File: src/rtl/max7219_sequencer.sv
// max7219_sequencer: word source for the MAX7219 SPI serializer (power-up init, then digit refresh).
// Optional feature macro: MAX7219_REINIT_EN (periodic re-init every REINIT_PASSES refresh passes).
module max7219_sequencer #(
    parameter logic [3:0] INTENSITY     = 4'h8,
    parameter int         REINIT_PASSES = 64
) (
    input  logic       sck,
    input  logic       rst_n,
    input  logic       finish,
    input  logic       wr_en,
    input  logic [2:0] wr_row,
    input  logic [7:0] wr_data,
    output logic [7:0] address,
    output logic [7:0] data,
    output logic       init_done
);

    typedef enum logic {
        ST_INIT    = 1'b0,
        ST_REFRESH = 1'b1
    } state_t;

    state_t     state_q;
    logic [2:0] idx_q;
    logic [7:0] address_q;
    logic [7:0] data_q;
    logic       init_done_q;
    logic [7:0] fb_q [8];

`ifdef MAX7219_REINIT_EN
    logic [7:0] pass_q;
    localparam logic [7:0] PASS_LAST = 8'(REINIT_PASSES - 1);
`endif

    if (REINIT_PASSES < 1 || REINIT_PASSES > 255) begin : g_bad_passes
        $error("REINIT_PASSES must be in 1..255");
    end

    function automatic logic [15:0] init_word(input logic [2:0] i);
        case (i)
            3'd0:    init_word = 16'h0C01;
            3'd1:    init_word = 16'h0900;
            3'd2:    init_word = 16'h0B07;
            3'd3:    init_word = {8'h0A, 4'h0, INTENSITY};
            default: init_word = 16'h0F00;
        endcase
    endfunction

    // Frame buffer; the sequencer reads the pre-write value on a coincident edge.
    always_ff @(posedge sck or negedge rst_n) begin
        if (!rst_n) begin
            for (int r = 0; r < 8; r++) begin
                fb_q[r] <= 8'h00;
            end
        end else if (wr_en) begin
            fb_q[wr_row] <= wr_data;
        end
    end

    always_ff @(posedge sck or negedge rst_n) begin
        if (!rst_n) begin
            state_q     <= ST_INIT;
            idx_q       <= 3'd0;
            address_q   <= 8'h0C;
            data_q      <= 8'h01;
            init_done_q <= 1'b0;
`ifdef MAX7219_REINIT_EN
            pass_q      <= 8'd0;
`endif
        end else if (finish) begin
            case (state_q)
                ST_INIT: begin
                    if (idx_q == 3'd4) begin
                        state_q     <= ST_REFRESH;
                        idx_q       <= 3'd0;
                        address_q   <= 8'h01;
                        data_q      <= fb_q[0];
                        init_done_q <= 1'b1;
                    end else begin
                        idx_q                 <= idx_q + 3'd1;
                        {address_q, data_q}   <= init_word(idx_q + 3'd1);
                    end
                end
                default: begin
                    if (idx_q == 3'd7) begin
`ifdef MAX7219_REINIT_EN
                        if (pass_q == PASS_LAST) begin
                            state_q     <= ST_INIT;
                            idx_q       <= 3'd0;
                            address_q   <= 8'h0C;
                            data_q      <= 8'h01;
                            init_done_q <= 1'b0;
                            pass_q      <= 8'd0;
                        end else begin
                            pass_q    <= pass_q + 8'd1;
                            idx_q     <= 3'd0;
                            address_q <= 8'h01;
                            data_q    <= fb_q[0];
                        end
`else
                        idx_q     <= 3'd0;
                        address_q <= 8'h01;
                        data_q    <= fb_q[0];
`endif
                    end else begin
                        idx_q     <= idx_q + 3'd1;
                        address_q <= {5'd0, idx_q} + 8'd2;
                        data_q    <= fb_q[idx_q + 3'd1];
                    end
                end
            endcase
        end
    end

    assign address   = address_q;
    assign data      = data_q;
    assign init_done = init_done_q;

endmodule

File: config.mk
export PLATFORM = ihp-sg13g2
export DESIGN_NAME = max7219_sequencer
export DESIGN_NICKNAME = d
export VERILOG_FILES = /design/src/rtl/max7219_sequencer.sv
export SDC_FILE = /design/constraint.sdc
export NUM_CORES = 1
export LEC_CHECK = 0
export ABC_AREA = 1
export BUFFER_PORTS_ARGS = -buffer_cell sg13g2_buf_2
export CORE_MARGIN = 35
export CORE_UTILIZATION = 63
export DETAILED_ROUTE_END_ITERATION = 10
export PLACE_DENSITY = 0.95
export SLEW_MARGIN = 30
export SYNTH_ARGS = -nofsm -noshare
export SYNTH_HDL_FRONTEND = slang
export SYNTH_SLANG_ARGS = --single-unit
File: constraint.sdc
create_clock -name sck -period 2.4 [get_ports sck]
set_input_delay 0.36 -clock sck [delete_from_list [all_inputs] [get_ports sck]]
set_output_delay 0.36 -clock sck [all_outputs]
set_load 0.02 [all_outputs]
# ---- After elaboration in Yosys (flattened, before gate mapping)
# Index checks and enable logic that the tools add are counted.
dict set report word_totals {
  elab_cells 47
  out_inout_bits 17
  reg_bits 85
}
dict set report classes {
  add_sub_neg 2
  n_mux 18
  order_cmp 3
  reduce_logical 3
  eq_ne 5
  bitwise_logic 3
}
# op count
set op_table {}
lappend op_table {{bitwise mux 64 bit} 1}
lappend op_table {{2-to-1 mux 8 bit} 7}
lappend op_table {{one-hot mux 11 bit (4 select lines)} 1}
lappend op_table {{binary-select mux 8 bit (select 3 bit)} 1}
lappend op_table {{demux 8 bit (select 3 bit)} 1}
lappend op_table {{2-to-1 mux 3 bit} 3}
lappend op_table {{>= comparator 4 bit (second input constant)} 2}
lappend op_table {{2-to-1 mux 4 bit} 2}
lappend op_table {{inverter 3 -> 4 bit} 2}
lappend op_table {{== test 3 x 2 -> 1 bit (second input constant)} 2}
lappend op_table {{== test 3 bit (second input constant)} 2}
lappend op_table {{adder 3 x 2 -> 4 bit (second input constant)} 1}
lappend op_table {{< comparator 4 x 1 -> 1 bit (second input constant)} 1}
lappend op_table {{adder 3 x 1 -> 3 bit (second input constant)} 1}
lappend op_table {{== test 3 x 1 -> 1 bit (second input constant)} 1}
lappend op_table {{zero test 3 bit} 1}
lappend op_table {{AND reduction 3 bit} 1}
lappend op_table {{2-to-1 mux 1 bit} 2}
lappend op_table {{logical AND 1 bit} 1}
lappend op_table {{inverter 1 bit} 1}

# ---- Longest topological paths before layout
# Gate-level depths: netlist of the first run.
dict set report logic_depth {
  word_depth 7
  depth_mapped 10
  ltp_nobuf 9
}

# ---- Worst setup path after synthesis of the first run
# OpenSTA, ideal clock, no wires.
dict set report synth_path {
  path_type {input -> register}
  from {in wr_en}
  to {reg fb_q[27] in the netlist's numbering}
  required_ns 2.273
  setup_slack_ns 1.383
  t_arrival_ns 0.890
  path_buffers 2
  stages 5
  cell_sequence {nor2b_1 nand3_1 buf_2 buf_4 o21ai_1}
}
# item line_no
set synth_rtl {}
lappend synth_rtl {{from (decl)} 10} ;# input logic wr_en,
lappend synth_rtl {{to (signal, indexed assignment)} 56} ;# fb_q[wr_row] <= wr_data;
lappend synth_rtl {{to (decl)} 28} ;# logic [7:0] fb_q [8];

# ---- Final worst setup path of the first run
dict set report layout_path {
  from {reg idx_q[0]}
  to {reg data_q[3], in the netlist data[3]}
}
dict set report layout_via {
  elab_chain_cells 7
  elab_cells_between_ends 15
}
# item line_no
set layout_rtl {}
lappend layout_rtl {{from (decl)} 24} ;# logic [2:0] idx_q;
lappend layout_rtl {{from (signal assigned)} 80} ;# idx_q <= idx_q + 3'd1;
lappend layout_rtl {{from (signal assigned)} 106} ;# idx_q <= idx_q + 3'd1;
lappend layout_rtl {{adder 3 x 1 -> 3 bit} {81, 108}}
lappend layout_rtl {{inverter 3 -> 4 bit (not written as such)} 108} ;# data_q <= fb_q[idx_q + 3'd1];
lappend layout_rtl {{binary-select mux 8 bit (select 3 bit)} 108}
lappend layout_rtl {{2-to-1 mux 8 bit (not written as such) (2 in a row)} 108}
lappend layout_rtl {{2-to-1 mux 8 bit} 85} ;# if (idx_q == 3'd7) begin
lappend layout_rtl {{2-to-1 mux 8 bit *} 71} ;# case (state_q)
lappend layout_rtl {{to (signal assigned)} 77} ;# data_q <= fb_q[0];
lappend layout_rtl {{to (signal assigned)} 81} ;# {address_q, data_q} <= init_word(idx_q + 3'd1);
lappend layout_rtl {{to (signal assigned)} 108}
lappend layout_rtl {{to (decl)} 26} ;# logic [7:0] data_q;
# Every way passes the cells marked *; elsewhere a longest branch is shown, timed or not. The select of a mux whose other input is x is not followed.
# A chain may end at the register's enable or synchronous reset.

==> results of run 1 <==
routing by layer:
metal | global-route usage, % | vias up | wire length, µm
Metal1 | - | 1661 | -
Metal2 | 15.54 | 1587 | 6953
Metal3 | 9.250 | 163 | 6011
Metal4 | 0.3114 | 0 | 882
Metal5 | 0 | - | 0
worst max path at each step:
stage | startpoint | cells after the start | to
finish | idx_q[0] | 9 | data[3]
global route | idx_q[0] | 9 | data[3]
CTS | idx_q[0] | 9 | data[3]
detailed placement | idx_q[0] | 9 | data[3]
global placement | idx_q[1] | 9 | data[4]
floorplan | wr_en | 5 | fb_q[27]
cell type report:
| class | count | area (µm²) | share of cell area (%) |
|---|---|---|---|
| flip-flops and latches | 81 | 3968 | 51.17 |
| tie cells | 4 | 29.03 | 0.3744 |
| multi-input cells | 300 | 2547 | 32.85 |
| repair buffers | 70 | 557.0 | 7.183 |
| inverters | 30 | 179.6 | 2.316 |
| clock buffers | 17 | 391.9 | 5.054 |
| clock inverters | 15 | 81.65 | 1.053 |
through the flow:
step | cells | power, mW | instance area, µm² | utilization, % | hold slack [ns]
2_1_floorplan | 440 | 3.103 | 7067 | - | 0.2679
3_3_place_gp | 485 | 3.270 | 7281 | 67.56 | 0.2792
3_5_place_dp | 485 | 3.325 | 7281 | 67.56 | 0.2841
4_1_cts | 517 | 4.220 | 7755 | 71.95 | 0.1803
5_1_grt | 517 | 4.410 | 7755 | 71.95 | 0.1745
6_report | 517 | 4.227 | 7755 | 71.95 | 0.1947
power by group:
group	internal, mW	switching (mW)	total (mW)
Sequential	2.23	0.136	2.36
Clock	0.521	0.364	0.885
Combinational	0.338	0.640	0.978
sequential cells by signal, summed over array words and instances (netlist names):
signal,count
idx_q,3
fb_q,64
init_done,1
data,8
address,4
state_q,1
worst reg2reg max path, stage delays in order, from the launching register on:
cell,delay (ns)
dfrbpq_1,0.26
buf_1,0.21
buf_1,0.19
nand3_1,0.16
nand2_2,0.10
buf_1,0.18
inv_2,0.11
nand2_1,0.06
nand3_1,0.10
a21oi_1,0.11
logic make-up after synthesis:
kind of cell,after synthesis,synth area share [%]
AO/OA/AOI/OAI,103,13.92
flip-flops,81,56.33
buffers and inverters,55,7.418
XOR/XNOR,2,0.4121
other,1,0.1030
AND/OR/NAND/NOR,195,21.82
cell usage in the layout (no fill, tap or decap), drive strengths merged:
cell,instances
nand2,104
buf,87
dfrbpq,81
nor2,51
o21ai,49
inv,45
nand3,32
a21oi,29
a22oi,24
tielo,4
nor2b,3
xnor2,2
nor3,2
nand2b,2
a21o,1
or2,1
==> reports/qor.csv, run 1 <==
metric,value,unit
status,"finished, violations left",
failed_checks,max-fanout violations,
ios,32,
maxSlewHeadroom,89.97,%
drv_fanout,1,
hold_depth,3,
cellLeakagePower,246.3,nW
final_hold_viol_count,0,
rows,27,
yosys.area.top_type,dfrbpq_1,
root_buffer,buf_4,
clockBufferDepth,2,
cts_inserted_buffers,17,
routed_wirelength,13850,µm
ys_warn_count,1,
synth_top_area_share,56.33,%
ir_drop,4.648,mV
path_class,flop to flop,
drive_gt1_share,11.22,%
syn_area,7045,µm²
critPathSlowestCell,dfrbpq_1,
io_buffer_count,27,
grt_usage,6.102,%
cp_max_fo,8,
grt_pass1_vias,3309,
postCtsSetupBuffers,0,
synth_flop_cell,dfrbpq_1,
area_delta_synth_final,10.07,%
dieArea,30890,µm²
grt_max_degree,17,
r2r_slack,0.78,ns
cp_data_required_time,2.60,ns
max_freq,619.0,MHz
maxCapViolations,0,
power_density,545.1,nW/µm²
synthDistinctLibCells,24,
place_congestion,0.4745,
critPathBufInv,4,
ys_seq_elements,81,
synth_common_cells,"nand2_1 (100), dfrbpq_1 (81), o21ai_1 (49)",
grt_setup_unrepaired,no,
synth_area_leaders,"dfrbpq_1 (56%), nand2_1 (10%), o21ai_1 (6.3%)",
period_share,67.31,%
start_util,65.37,%
num_tap_cells,0,
worstHoldEndpoint,fb_q[2],
regToRegEndpoint,data[3],
wl_per_cell,26.78,µm
dp.final_hpwl,10320,µm
postCtsResizedCells,0,
cp_top_family,buffers and inverters,
fin_worst_skew,0.005862,ns
ys_seq_area_share,56.33,%
routed_via_density,6.598,
holdBufCountCts,0,
ant_nets,0,
insertion_delay,0.34,ns
fillers,444,
drtIter0Drc,249,
synth_cells,437,
path_cells,buf_1 -> buf_1 -> nand3_1 -> nand2_2 -> buf_1 -> inv_2 -> nand2_1 -> nand3_1 -> a21oi_1,
cts_tree,built,
setup_violations,0,
drc_errors,0,
synth_most_common_cell,nand2_1,
vias,3411,
fin_crit,1.616,ns
worst_hold_startpoint,wr_data[2],
start_kind,flop,
clock_sinks,81,
dr.pass1.iters,5,
rr_worst_depth,9,
grt_pass1_wl,21800,µm
pre_cts_ws,0.9037,ns
dieWidth,175.8,µm
worst_slack,0.7845,ns
worst_pin_slew,0.2515,ns
nets,519,
clk_pin_slew,0.04,ns
finalSetupTns,0,ns
r2r-start,idx_q[0],
path_common_cell,buf_1,
die_h,175.8,µm
maxSlewViolCount,0,
core_area,10780,µm²
grt_antenna_before_repair,0,
min-delay-path-class,primary input to flop,
slowest_delay,0.26,ns
htreeDepth,4,
postSynthAreaPerCell,16.12,µm²
diodes,0,
cp-end-kind,flop,
cp.arrival,1.82,ns
grt_remaining_overflow,0,
No activity file was read; power rests on OpenSTA's default activity.
==> run 2: changes to the inputs <==
--- a/config.mk
+++ b/config.mk
@@ -5,12 +5,12 @@
 export SDC_FILE = /design/constraint.sdc
 export NUM_CORES = 1
 export LEC_CHECK = 0
-export ABC_AREA = 1
+export ABC_AREA = 0
 export BUFFER_PORTS_ARGS = -buffer_cell sg13g2_buf_2
 export CORE_MARGIN = 35
-export CORE_UTILIZATION = 63
+export CORE_UTILIZATION = 59
 export DETAILED_ROUTE_END_ITERATION = 10
-export PLACE_DENSITY = 0.95
+export PLACE_DENSITY = 0.91
 export SLEW_MARGIN = 30
 export SYNTH_ARGS = -nofsm -noshare
 export SYNTH_HDL_FRONTEND = slang
==> constraint.sdc (replaced) <==
create_clock -name sck -period 1.67 [get_ports sck]
set_input_delay 0.2505 -clock sck [delete_from_list [all_inputs] [get_ports sck]]
set_output_delay 0.2505 -clock sck [all_outputs]
set_load 0.02 [all_outputs]
==> run 2 against run 1 <==
Against the previous run: clock power rose by 45%; sequential share of layout area down 0.82 points; design area grew 1.6%; clock skew decreased by 0.0014 ns; clock-buffer cell count stayed put; via count is 20% lower; core utilization shrank 4.2 points; sequential power is 45% higher; sequential cell count unchanged; register-to-register slack worse by 0.40 ns; global-route usage down 0.95 points; the flow still finishes with violations (max-fanout violations); critical endpoint is now data[6]; power up 41%.
==> reports/qor.csv, run 2 <==
metric,value,unit
area_delta_synth_final,10.06,%
drtIter0Drc,180,
synth_common_cells,"mux2_1 (83), dfrbpq_1 (81), nor2b_1 (16), o21ai_1 (16), a221oi_1 (14)",
ios,32,
p_sw_share,22.17,%
insertion_delay,0.34,ns
synth_cells,330,
clk_pin_slew,0.04,ns
p_comb_share,21.1,%
ant_nets,0,
ys_warn_count,1,
cts_tree,built,
fin_worst_skew,0.004490,ns
grt_pass1_vias,2876,
ys_seq_area_share,55.41,%
grt_max_degree,17,
holdWs,0.1231,ns
finalPower,5.956,mW
fin_crit,1.287,ns
synth_area_leaders,"dfrbpq_1 (55%), mux2_1 (21%), a221oi_1 (2.8%)",
routed_via_density,6.782,
drive_gt1_share,12.87,%
dp.cells,372,
nets,406,
period_share,77.09,%
dieArea,32460,µm²
largest-register,fb_q,
rows,28,
path_cells,buf_2 -> buf_1 -> mux2_1 -> a221oi_1 -> a21o_1 -> o21ai_1,
grt_setup_unrepaired,no,
syn_area,7161,µm²
cts_inserted_buffers,17,
grt_remaining_overflow,0,
synth_most_common_cell,mux2_1,
diodes,0,
dieWidth,180.2,µm
failed_checks,max-fanout violations,
postSynthAreaPerCell,21.70,µm²
synthDistinctLibCells,29,
finalNonFillerCells,404,
clockBufferDepth,2,
start_kind,flop,
cp_max_fo,8,
drc_errors,0,
switching_power,1.320,mW
final_hold_viol_count,0,
worst_pin_slew,0.4126,ns
postCtsResizedCells,0,
drv_fanout,1,
root_buffer,buf_4,
pwr-share-seq,57.4,%
setup_violations,0,
min-delay-path-class,primary input to asynchronous set/reset pin,
htreeDepth,4,
slowest_delay,0.25,ns
dp.final_hpwl,9214,µm
cellLeakagePower,290.7,nW
place_congestion,0.4921,
grt_usage,5.154,%
dpl-instance-area,7408,µm²
critPathSlowestCell,dfrbpq_1,
internal_power,4.635,mW
yosys.area.top_type,dfrbpq_1,
power_density,755.7,nW/µm²
max_freq,776.8,MHz
clock_power_share,21.4,%
mostFrequentLayoutCell,mux2_1,
cp.arrival,1.50,ns
maxCapViolations,0,
finalSetupTns,0,ns
die_h,180.2,µm
routed_wirelength,12380,µm
grt_pass1_wl,19170,µm
design_area,7882,µm²
cp-end-kind,flop,
final_cell_mix,"mux2_1 (83), dfrbpq_1 (81), buf_1 (32)",
dr.pass1.iters,4,
ir_drop,8.423,mV
clock_sinks,81,
start_util,61.56,%
maxSlewHeadroom,83.54,%
cp_data_required_time,1.88,ns
synth_top_area_share,55.41,%
path_class,flop to flop,
holdBufCountCts,0,
postCtsSetupBuffers,0,
maxSlewViolCount,0,
ys_seq_elements,81,
synth_flop_cell,dfrbpq_1,
num_tap_cells,0,
wl_per_cell,30.65,µm
core_area,11630,µm²
vias,2740,
status,"finished, violations left",
grt_antenna_before_repair,0,
io_buffer_count,27,
largest_register_ffs,64,
## run 2: cell count changes after synthesis, sizes merged, moves of 4 or more
cell,before,now
nand2,104,10
mux2,0,83
nor2,51,14
o21ai,49,16
nand3,32,5
inv,30,9
a21oi,29,11
a22oi,24,9
a221oi,0,14
nor2b,3,16
nand2b,2,10
a21o,1,7
nand3b,0,4
## run 2: cells by family (layout without fill, tap and decap cells)
group / count (synthesis) / count (layout) / share of synthesized area, %
multiplexers: 83 / 83 / 21.03
XOR/XNOR: 1 / 1 / 0.2027
AO/OA/AOI/OAI: 57 / 57 / 8.863
other: 1 / 4 / 0.1013
flip-flops: 81 / 81 / 55.41
AND/OR/NAND/NOR: 76 / 76 / 9.932
buffers and inverters: 31 / 102 / 4.459
## run 2: area by class of cell
class,count,area [µm²]
inverter,9,48.99
tie,4,29.03
clock buffer,17,391.9
fill,510,3752
timing repair buffer,61,495.3
sequential,81,3968
clock inverter,15,81.65
multi-input combinational,217,2867
## run 2: power groups by stage
stage | Sequential, mW | Clock, mW | Combinational [mW]
after CTS | 3.42 | 1.30 | 1.26
after global routing | 3.46 | 1.37 | 1.37
after global placement | 3.43 | 0 | 1.21
after detailed placement | 3.44 | 0 | 1.25
final | 3.42 | 1.28 | 1.26
after floorplan | 3.42 | 0 | 1.02
## run 2: critical path, delay by kind of cell, from the launching register on
kind,cells,cell delay [ns]
AO/OA/AOI/OAI,3,0.31
multiplexers,1,0.21
flip-flops,1,0.25
buffers and inverters,2,0.40
## run 2: metal layers
layer,up-vias,GRT usage [%],wire length [µm]
Metal5,-,0,46
Metal4,4,0,339
Metal1,1385,-,-
Metal3,66,9.039,5931
Metal2,1285,11.84,6065
## run 2: path summary, 6_finish.rpt
kind / slack, ns / from / cells past startpoint / end
worst max-delay path: 0.38 / idx_q[1] / 6 / data[6]
worst min-delay path: 0.12 / rst_n / 1 / fb_q[38]
worst max register to register: 0.38 / idx_q[1] / 6 / data[6]
worst min register to register: 0.30 / address[3] / 2 / address[3]
max in group asynchronous: 1.04 / rst_n / 3 / fb_q[25]
min in group sck: 0.14 / wr_data[5] / 3 / fb_q[45]
## run 2: metrics by stage
stage	util (%)	setup WS (ns)
3_5_place_dp	63.68	0.4073
5_1_grt	67.75	0.3116
6_report	67.75	0.3826
2_1_floorplan	-	0.7069
3_3_place_gp	63.68	0.4645
4_1_cts	67.75	0.4104
==> run 3: changes to the inputs <==
--- a/config.mk
+++ b/config.mk
@@ -8,9 +8,9 @@
 export ABC_AREA = 0
 export BUFFER_PORTS_ARGS = -buffer_cell sg13g2_buf_2
 export CORE_MARGIN = 35
-export CORE_UTILIZATION = 59
+export CORE_UTILIZATION = 53
 export DETAILED_ROUTE_END_ITERATION = 10
-export PLACE_DENSITY = 0.91
+export PLACE_DENSITY = 0.87
 export SLEW_MARGIN = 30
 export SYNTH_ARGS = -nofsm -noshare
 export SYNTH_HDL_FRONTEND = slang
==> constraint.sdc (replaced) <==
create_clock -name sck -period 1.04 [get_ports sck]
set_input_delay 0.156 -clock sck [delete_from_list [all_inputs] [get_ports sck]]
set_output_delay 0.156 -clock sck [all_outputs]
set_load 0.02 [all_outputs]
==> run 3 against run 2 <==
Against the previous run: the flow still finishes with violations (max-fanout violations); cell count increased by 6.7%; routed wire length increased by 7.0%; core utilization decreased by 4.8 points.
==> reports/qor.csv, run 3 (synthesis results as in run 2) <==
metric,value,unit
grt_usage,5.262,%
drc_errors,0,
critPathSlowestCell,dfrbpq_2,
path_cells,buf_1 -> mux2_1 -> a221oi_1 -> nor3_1 -> or4_1,
clock_sinks,81,
finalPower,9.875,mW
r2r-start,idx_q[1],
maxSlewHeadroom,87.55,%
setup_violations,0,
root_buffer,buf_4,
largest-register,fb_q,
insertion_delay,0.33,ns
period_share,99.35,%
drtIter0Drc,177,
start_kind,flop,
dieArea,34690,µm²
final_cell_mix,"mux2_1 (83), dfrbpq_1 (78), buf_2 (40)",
ir_drop,13.59,mV
clk_pin_slew,0.03,ns
start_util,54.37,%
place_congestion,0.4957,
r2r_slack,0.007,ns
cp_data_required_time,1.25,ns
worstSetupEndpoint,data[3],
cts_inserted_buffers,17,
num_tap_cells,0,
fin_crit,1.033,ns
path_depth,5,
critPathBufInv,1,
grt_antenna_before_repair,0,
cp.arrival,1.25,ns
cellLeakagePower,370.2,nW
cp_top_family,simple AND/OR/NAND/NOR gates,
min-delay-path-class,primary input to asynchronous set/reset pin,
critPathLaunch,idx_q[1],
cp_max_fo,4,
failed_checks,max-fanout violations,
dp.final_hpwl,9955,µm
area_delta_synth_final,15.71,%
pre_cts_ws,-0.03714,ns
routed_via_density,6.671,
ant_nets,0,
die_h,186.2,µm
htreeDepth,4,
fin_worst_skew,0.003300,ns
mostFrequentLayoutCell,mux2_1,
rr_worst_depth,5,
power_density,1192,nW/µm²
cp-end-kind,flop,
dr.pass1.iters,4,
drive_gt1_share,19.26,%
core_area,13170,µm²
nets,433,
finalSetupTns,0,ns
dieWidth,186.2,µm
final_hold_viol_count,0,
drv_fanout,1,
largest_register_ffs,64,
wl_metal3,5817,µm
wl_metal4,659,µm
clockBufferDepth,2,
worst_pin_slew,0.3123,ns
rows,30,
holdBufCountCts,0,
status,"finished, violations left",
routed_wirelength,13250,µm
ios,32,
grt_remaining_overflow,0,
maxSlewViolCount,0,
diodes,0,
grt_pass1_vias,2906,
wl_per_cell,30.74,µm
final_core_util,62.91,%
max_freq,967.8,MHz
maxCapViolations,0,
slowest_delay,0.22,ns
vias,2875,
io_buffer_count,27,
grt_pass1_wl,20310,µm
grt_setup_unrepaired,yes,
worst_slack,0.006731,ns
path_class,flop to flop,
wl_metal2,6774,µm
regToRegEndpoint,data[3],
grt_max_degree,17,
cts_tree,built,
==> run 3: changes by cell type in the layout (fill, tap and decap cells not counted), sizes merged <==
cell  change
buf      +27
==> run 3: layer usage <==
metal / track usage (%) / vias to the layer above / part of all wire, %
Metal5: 0 / - / 0
Metal4: 0 / 0 / 5.0
Metal3: 8.186 / 84 / 44
Metal2: 13.42 / 1354 / 51
Metal1: - / 1437 / -
==> run 3: report_power, final <==
| group | switching, mW | internal [mW] |
|---|---|---|
| Sequential | 0.321 | 5.19 |
| Combinational | 1.03 | 1.30 |
| Clock | 0.839 | 1.20 |
==> run 3: cell type report <==
type	instances	area [µm²]
clock inverters	15	81.65
repair buffers	88	880.0
inverters	9	50.80
tie cells	4	29.03
fillers	614	4886
clock buffers	17	391.9
multi-input cells	217	2879
flip-flops and latches	81	3974
==> run 3: through the flow <==
step           area [µm²]  cells  hold WS [ns]
2_1_floorplan        7183    333        0.2516
3_3_place_gp         7742    397        0.2720
3_5_place_dp         7742    397        0.2934
4_1_cts              8232    429       0.02388
5_1_grt              8286    431      0.007351
6_report             8286    431       0.02857
==> run 3: worst min-delay path by stage <==
stage | to | startpoint | cells past startpoint | slack, ns
CTS | fb_q[38] | rst_n | 1 | 0.02
finish | fb_q[38] | rst_n | 1 | 0.03
detailed placement | address[2] | address[2] | 2 | 0.29
global placement | address[3] | address[3] | 2 | 0.27
global route | fb_q[38] | rst_n | 1 | 0.007
floorplan | address[0] | rst_n | 0 | 0.25
==> run 3: what timing repair did <==
action / CTS / global route
pin swaps: 1 / 12
setup endpoints to repair: 4 / 10
setup buffers: 0 / 2
gates resized for setup: 3 / 10
